==> src/rtl/fwd_pkg.sv <==
// Shared types for the forwarding/hazard unit: operand-select encodings and the pipeline tracking slot.
// Slot addresses are stored at FWD_AW_MAX bits, so instantiations must keep AW <= FWD_AW_MAX.
// No latency or backpressure: this file holds only declarations and a pure match helper.
package fwd_pkg;

    localparam logic [1:0] FWD_RF  = 2'b00;
    localparam logic [1:0] FWD_MEM = 2'b01;
    localparam logic [1:0] FWD_WB  = 2'b10;
    localparam logic [1:0] FWD_IMM = 2'b11;

    localparam int FWD_AW_MAX = 8;

    typedef logic [FWD_AW_MAX-1:0] fwd_dst_t;

    typedef struct packed {
        logic     valid;
        fwd_dst_t dst;
        logic     we;
        logic     load;
    } fwd_slot_t;

    // Register 0 is hardwired zero, so it never produces a forwarding hit.
    function automatic logic slot_match(input fwd_slot_t s, input fwd_dst_t a);
        return s.valid && s.we && (s.dst == a) && (a != '0);
    endfunction

endpackage

==> src/rtl/fwd_port_match.sv <==
// Per-operand priority match against the EX and MEM slots; youngest producer wins.
// Latency: purely combinational.
// Backpressure: none; load_hit tells the top that this operand needs a load-use stall.
module fwd_port_match
    import fwd_pkg::*;
#(
    parameter int AW = 5
) (
    input  logic [AW-1:0] addr,
    input  logic          used,
    input  fwd_slot_t     ex,
    input  fwd_slot_t     mem,
    output logic [1:0]    sel,
    output logic          load_hit
);

    fwd_dst_t a;
    logic     ex_hit;
    logic     mem_hit;
    logic     unused_mem_load;

    assign a               = fwd_dst_t'(addr);
    assign ex_hit          = used && slot_match(ex, a);
    assign mem_hit         = used && slot_match(mem, a);
    assign unused_mem_load = mem.load;

    // EX result will sit in MEM next cycle; MEM result will sit in WB.
    always_comb begin
        sel = FWD_RF;
        if (ex_hit) begin
            sel = FWD_MEM;
        end else if (mem_hit) begin
            sel = FWD_WB;
        end
    end

    assign load_hit = ex_hit && ex.load;

endmodule

==> src/rtl/fwd_hazard_unit.sv <==
// Operand forwarding and load-use hazard detection over EX/MEM/WB tracking slots; FWD_STALL_CNT_EN adds stall_cnt.
// Latency: stall is combinational from decode; fwd_sel/sd_sel are registered and aligned with EX.
// Backpressure: stall holds fetch/decode for one cycle per load-use pair; flush overrides stall.
module fwd_hazard_unit
    import fwd_pkg::*;
#(
    parameter int NPORTS = 2,
    parameter int AW     = 5
) (
    input  logic                   clk,
    input  logic                   rst,
    input  logic                   id_valid,
    input  logic [NPORTS*AW-1:0]   id_src,
    input  logic [NPORTS-1:0]      id_src_used,
    input  logic                   id_imm,
    input  logic [AW-1:0]          id_dst,
    input  logic                   id_we,
    input  logic                   id_load,
    input  logic                   flush,
    output logic                   stall,
    output logic [2*NPORTS-1:0]    fwd_sel,
`ifdef FWD_STALL_CNT_EN
    output logic [15:0]            stall_cnt,
`endif
    output logic [1:0]             sd_sel
);

    fwd_slot_t           ex_q;
    fwd_slot_t           mem_q;
    fwd_slot_t           wb_q;
    fwd_slot_t           ex_d;
    logic [1:0]          psel [NPORTS];
    logic [NPORTS-1:0]   lhit;
    logic                issue;
    logic [2*NPORTS-1:0] fwd_d;
    logic [1:0]          sd_d;
    logic                unused_wb;

    // WB is tracked for completeness of the pipeline picture; nothing forwards from it yet.
    assign unused_wb = ^wb_q;

    for (genvar p = 0; p < NPORTS; p++) begin : g_port
        logic used;
        if (p == 1) begin : g_p1
            // A store's register operand on port 1 still needs its value as store data.
            assign used = id_src_used[p] | id_imm;
        end else begin : g_pn
            assign used = id_src_used[p];
        end
        fwd_port_match #(.AW(AW)) u_match (
            .addr     (id_src[p*AW +: AW]),
            .used     (used),
            .ex       (ex_q),
            .mem      (mem_q),
            .sel      (psel[p]),
            .load_hit (lhit[p])
        );
    end

    assign stall = id_valid && !flush && (|lhit);
    assign issue = id_valid && !flush && !stall;

    always_comb begin
        ex_d  = '0;
        fwd_d = '0;
        sd_d  = FWD_RF;
        if (issue) begin
            ex_d.valid = 1'b1;
            ex_d.dst   = fwd_dst_t'(id_dst);
            ex_d.we    = id_we;
            ex_d.load  = id_load;
            for (int p = 0; p < NPORTS; p++) begin
                fwd_d[2*p +: 2] = psel[p];
            end
            if (id_imm) begin
                fwd_d[2 +: 2] = FWD_IMM;
                sd_d          = psel[1];
            end
        end
    end

    always_ff @(posedge clk) begin
        if (rst) begin
            ex_q    <= '0;
            mem_q   <= '0;
            wb_q    <= '0;
            fwd_sel <= '0;
            sd_sel  <= FWD_RF;
        end else begin
            wb_q    <= mem_q;
            mem_q   <= ex_q;
            ex_q    <= ex_d;
            fwd_sel <= fwd_d;
            sd_sel  <= sd_d;
        end
    end

`ifdef FWD_STALL_CNT_EN
    always_ff @(posedge clk) begin
        if (rst) begin
            stall_cnt <= '0;
        end else if (stall && (stall_cnt != 16'hFFFF)) begin
            stall_cnt <= stall_cnt + 16'd1;
        end
    end
`endif

endmodule
==> config.mk <==
export PLATFORM = ihp-sg13g2
export DESIGN_NAME = fwd_hazard_unit
export DESIGN_NICKNAME = d
export VERILOG_FILES = /design/src/rtl/fwd_pkg.sv /design/src/rtl/fwd_port_match.sv /design/src/rtl/fwd_hazard_unit.sv
export SDC_FILE = /design/constraint.sdc
export NUM_CORES = 1
export LEC_CHECK = 0
export ABC_AREA = 1
export BUFFER_PORTS_ARGS = -buffer_cell sg13g2_buf_1
export CAP_MARGIN = 20
export CORE_MARGIN = 20
export CORE_UTILIZATION = 44
export DETAILED_ROUTE_END_ITERATION = 8
export HOLD_SLACK_MARGIN = 0.06
export PLACE_DENSITY = 0.75
export SLEW_MARGIN = 20
export SYNTH_ARGS = -nofsm -noshare
export SYNTH_HDL_FRONTEND = slang
export SYNTH_SLANG_ARGS = --single-unit
==> constraint.sdc <==
create_clock -name clk -period 1.1 [get_ports clk]
set_input_delay 0.055 -clock clk [delete_from_list [all_inputs] [get_ports clk]]
set_output_delay 0.055 -clock clk [all_outputs]
set_load 0.05 [all_outputs]
==> out/qor.log <==
qor: run_status.run_status finished with violations
qor: run_status.failing_checks negative setup slack
qor: logic_synthesis.synth.top_cell.area_share 51.8%
qor: clocking.cts_buffer_depth 2
qor: layout.antennaDiodeCount 0
qor: worst_setup_path.required_time_at_the_endpoint_of_the_critical_path 1.04 ns
qor: logic_synthesis.yosysSeqAreaShare 51.8%
qor: pwr.ir_worst_vdd 4320 µV
qor: pwr.static-leakage-power 116 nW
qor: pwr.p_per_area 556 nW/µm²
qor: logic_synthesis.synth-seq-cells 21
qor: floorplanning.core 4290 µm²
qor: route.routedWlPerCell 18.6 µm
qor: global_route.global_route.overflow_total 0
qor: global_route.global_route.usage.total 4.52%
qor: sta.period_needed 1.10 ns
qor: pwr.switching_share 16.3%
qor: clocking.tritoncts_clock_tree done
qor: logic_synthesis.syn-mean-instance-area 18.0 µm²
qor: logic_synthesis.yosys.cell_count.top_type dfrbpq_1
qor: clocking.cts.sink_count 21
qor: global_route.grt_pass1_vias 877
qor: floorplanning.initial_utilization 46.3%
qor: route.detail_route.wirelength 3.37 mm
qor: sta.worst_slew_pin_slew 0.221 ns
qor: logic_synthesis.post_synth_main_area_contributors dfrbpq_1 (52%), xnor2_1 (12%), nor2_2 (6.0%)
qor: sta.grt_setup_unrepaired yes
qor: pwr.pwr-share-clk 18.4%
qor: job.max-cap-violations 0
qor: pwr.seqPwrFrac 72.3%
qor: global_route.grt_first_pass_wirelength 5.39 mm
qor: pwr.post-layout-total-power 1.45 mW
qor: sta.fin_crit_sh 100%
qor: min_path.timing.hold.worst.start id_imm
qor: sta.hold_ws 0.0992 ns
qor: worst_setup_path.worstSetupStartpoint ex_q[5]
qor: worst_setup_path.timing.rr.start ex_q[5]
qor: layout.final_net_count 204
qor: worst_setup_path.startpoint_type register
qor: floorplanning.io_pins 31
qor: floorplanning.fp.dieW 107 µm
qor: clocking.clk_root_buf buf_2
qor: logic_synthesis.post_synth_most_frequent_cells dfrbpq_1 (21), xnor2_1 (17), nor2_2 (11)
qor: place.io_buffer_count 30
qor: route.viasPerCell 4.57
qor: sta.final_worst_path_setup_slack -0.00403 ns
qor: global_route.antenna_found_initial 0
qor: worst_setup_path.critPathKind reg -> out
qor: sta.skew 0.0108 ns
qor: route.drt.antenna.violating_nets 0
qor: worst_setup_path.worst_ep_arrival_time 1.05 ns
qor: logic_synthesis.yosys_most_used_dff dfrbpq_1
qor: floorplanning.tapCellCount 0
qor: logic_synthesis.cell_count_after_synthesis 110
qor: floorplanning.die-area 11500 µm²
qor: logic_synthesis.netlist-cell-type-count 19
qor: route.detailedRoute.firstPassIterationCount 4
qor: pwr.p_sw 0.236 mW
qor: floorplanning.core.rowCount 17
qor: sta.drv_fanout 0
qor: place.hpwl 2.82 mm
qor: logic_synthesis.synth_warnings 1
qor: route.route.vias.total 827
qor: place.gp_congestion 0.500
qor: logic_synthesis.synth_area 1980 µm²
qor: sta.maxSlewHeadroom 91.2%
qor: pwr.combPwrFrac 9.3%
qor: route.initialDrtViolationCount 42
qor: layout.layout_cell_share_with_drive_strength_beyond_1 23.8%
qor: sta.finalSetupViolCount 1
qor: worst_setup_path.crit_fanout 3
qor: layout.synthToLayoutAreaGrowth 31.2%
qor: pwr.int_power 1.21 mW
qor: layout.final_util 60.7%
qor: clocking.clock_latency 0.20 ns
qor: clocking.clkSlewWorstSetupHoldPaths 0.07 ns
qor: sta.report.final.slew_viol_count 0
qor: route.detail_route.drc_violations 0
qor: clocking.cts_inserted_buffers 5
qor: logic_synthesis.synth.largest_area_cell dfrbpq_1
qor: global_route.largest_net_degree_at_the_start_of_global_routing 9
qor: worst_setup_path.cp_endpoint_kind output port
qor: min_path.hold_path.class in -> reg
qor: sta.timing.final.hold_violations 0
qor: floorplanning.dieHeight 107 µm
qor: sta.max_clock_freq 906 MHz
qor: clocking.cts-htree-levels 2
-- power by group through the flow --
stage / Sequential, mW / Combinational, mW / Clock [mW]
2_1_floorplan: 1.07 / 0.0697 / 0
3_3_place_gp: 1.07 / 0.112 / 0
3_5_place_dp: 1.07 / 0.116 / 0
4_1_cts: 1.05 / 0.132 / 0.275
5_1_grt: 1.05 / 0.148 / 0.299
6_report: 1.05 / 0.135 / 0.266
-- cell type report --
| cell class | instances | area, µm² |
|---|---|---|
| clock buffers | 5 | 45.4 |
| tie cells | 21 | 152 |
| flip-flops and latches | 21 | 1040 |
| multi-input cells | 80 | 896 |
| repair buffers | 44 | 415 |
| fillers | 235 | 1680 |
| inverters | 7 | 39.9 |
| clock inverters | 3 | 16.3 |
-- layout by cell type, fill, tap and decap left out --
cell            n
nor3_1          3
buf_1          35
nor3_2          1
buf_8           2
inv_1           9
nand2_2         8
nand3_1         3
nor2b_1         9
a21oi_1         1
xor2_1          3
dfrbpq_2        5
dfrbpq_1       16
nand4_1         1
dlygate4sd3_1   7
nor2_1          5
nor2_2         11
xnor2_1        17
tiehi          21
nand2b_2        1
nand2_1         7
nor4_1          1
inv_2           1
buf_2           5
nor2b_2         9
-- sequential cells by signal, indices dropped and copies added, names as in the netlist --
| register | count |
|---|---|
| ex_q | 8 |
| mem_q | 7 |
| fwd_sel | 4 |
| sd_sel | 2 |
-- critical path, stage by stage, from the launching register on --
cell and delay (ns):
dfrbpq_2 0.21, buf_1 0.08, xnor2_1 0.08, nand2_1 0.07, nor2_2 0.06, nand2_2 0.06, nand2_2 0.04, nand2_2 0.05
nor3_2 0.09, buf_8 0.11
-- logic make-up after synthesis --
kind of cell | synth area share, %
flip-flops | 51.8
AND/OR/NAND/NOR | 29.5
AO/OA/AOI/OAI | 0.457
XOR/XNOR | 14.6
other | 0.366
buffers and inverters | 3.20
-- timing repair --
action | CTS | global route
pin swaps | 4 | 2
setup buffers | 4 | 1
resized for setup | 8 | 1
endpoints found under the hold margin | 7 | 0
setup endpoints to repair | 1 | 9
hold buffers | 7 | 0
-- routing by layer --
layer	vias up	routed length, µm	part of all wire (%)	global-route usage (%)
Metal4	0	60	1.8	0
Metal5	-	0	0	0
Metal2	337	1940	57	12.4
Metal3	15	1370	41	6.43
Metal1	475	-	-	-
-- path summary, 6_finish.rpt --
check,slack (ns),endpoint,depth (start not counted)
setup / recovery,-0.004,stall,9
hold / removal,0.1,fwd_sel[2],3
setup reg to reg,0.05,ex_q[1],11
hold reg to reg,0.28,mem_q[1],1
-- metrics by stage --
step,setup WS [ns],cells,setup TNS (ns),instance area [µm²]
6_report,-0.00403,181,-0.00403,2600
4_1_cts,-0.0364,180,-0.0364,2590
3_3_place_gp,0.103,161,0,2360
5_1_grt,-0.0890,181,-0.280,2600
2_1_floorplan,0.183,130,0,2140
3_5_place_dp,0.0780,161,0,2360
Note: power is estimated with default switching activity, not from simulation.
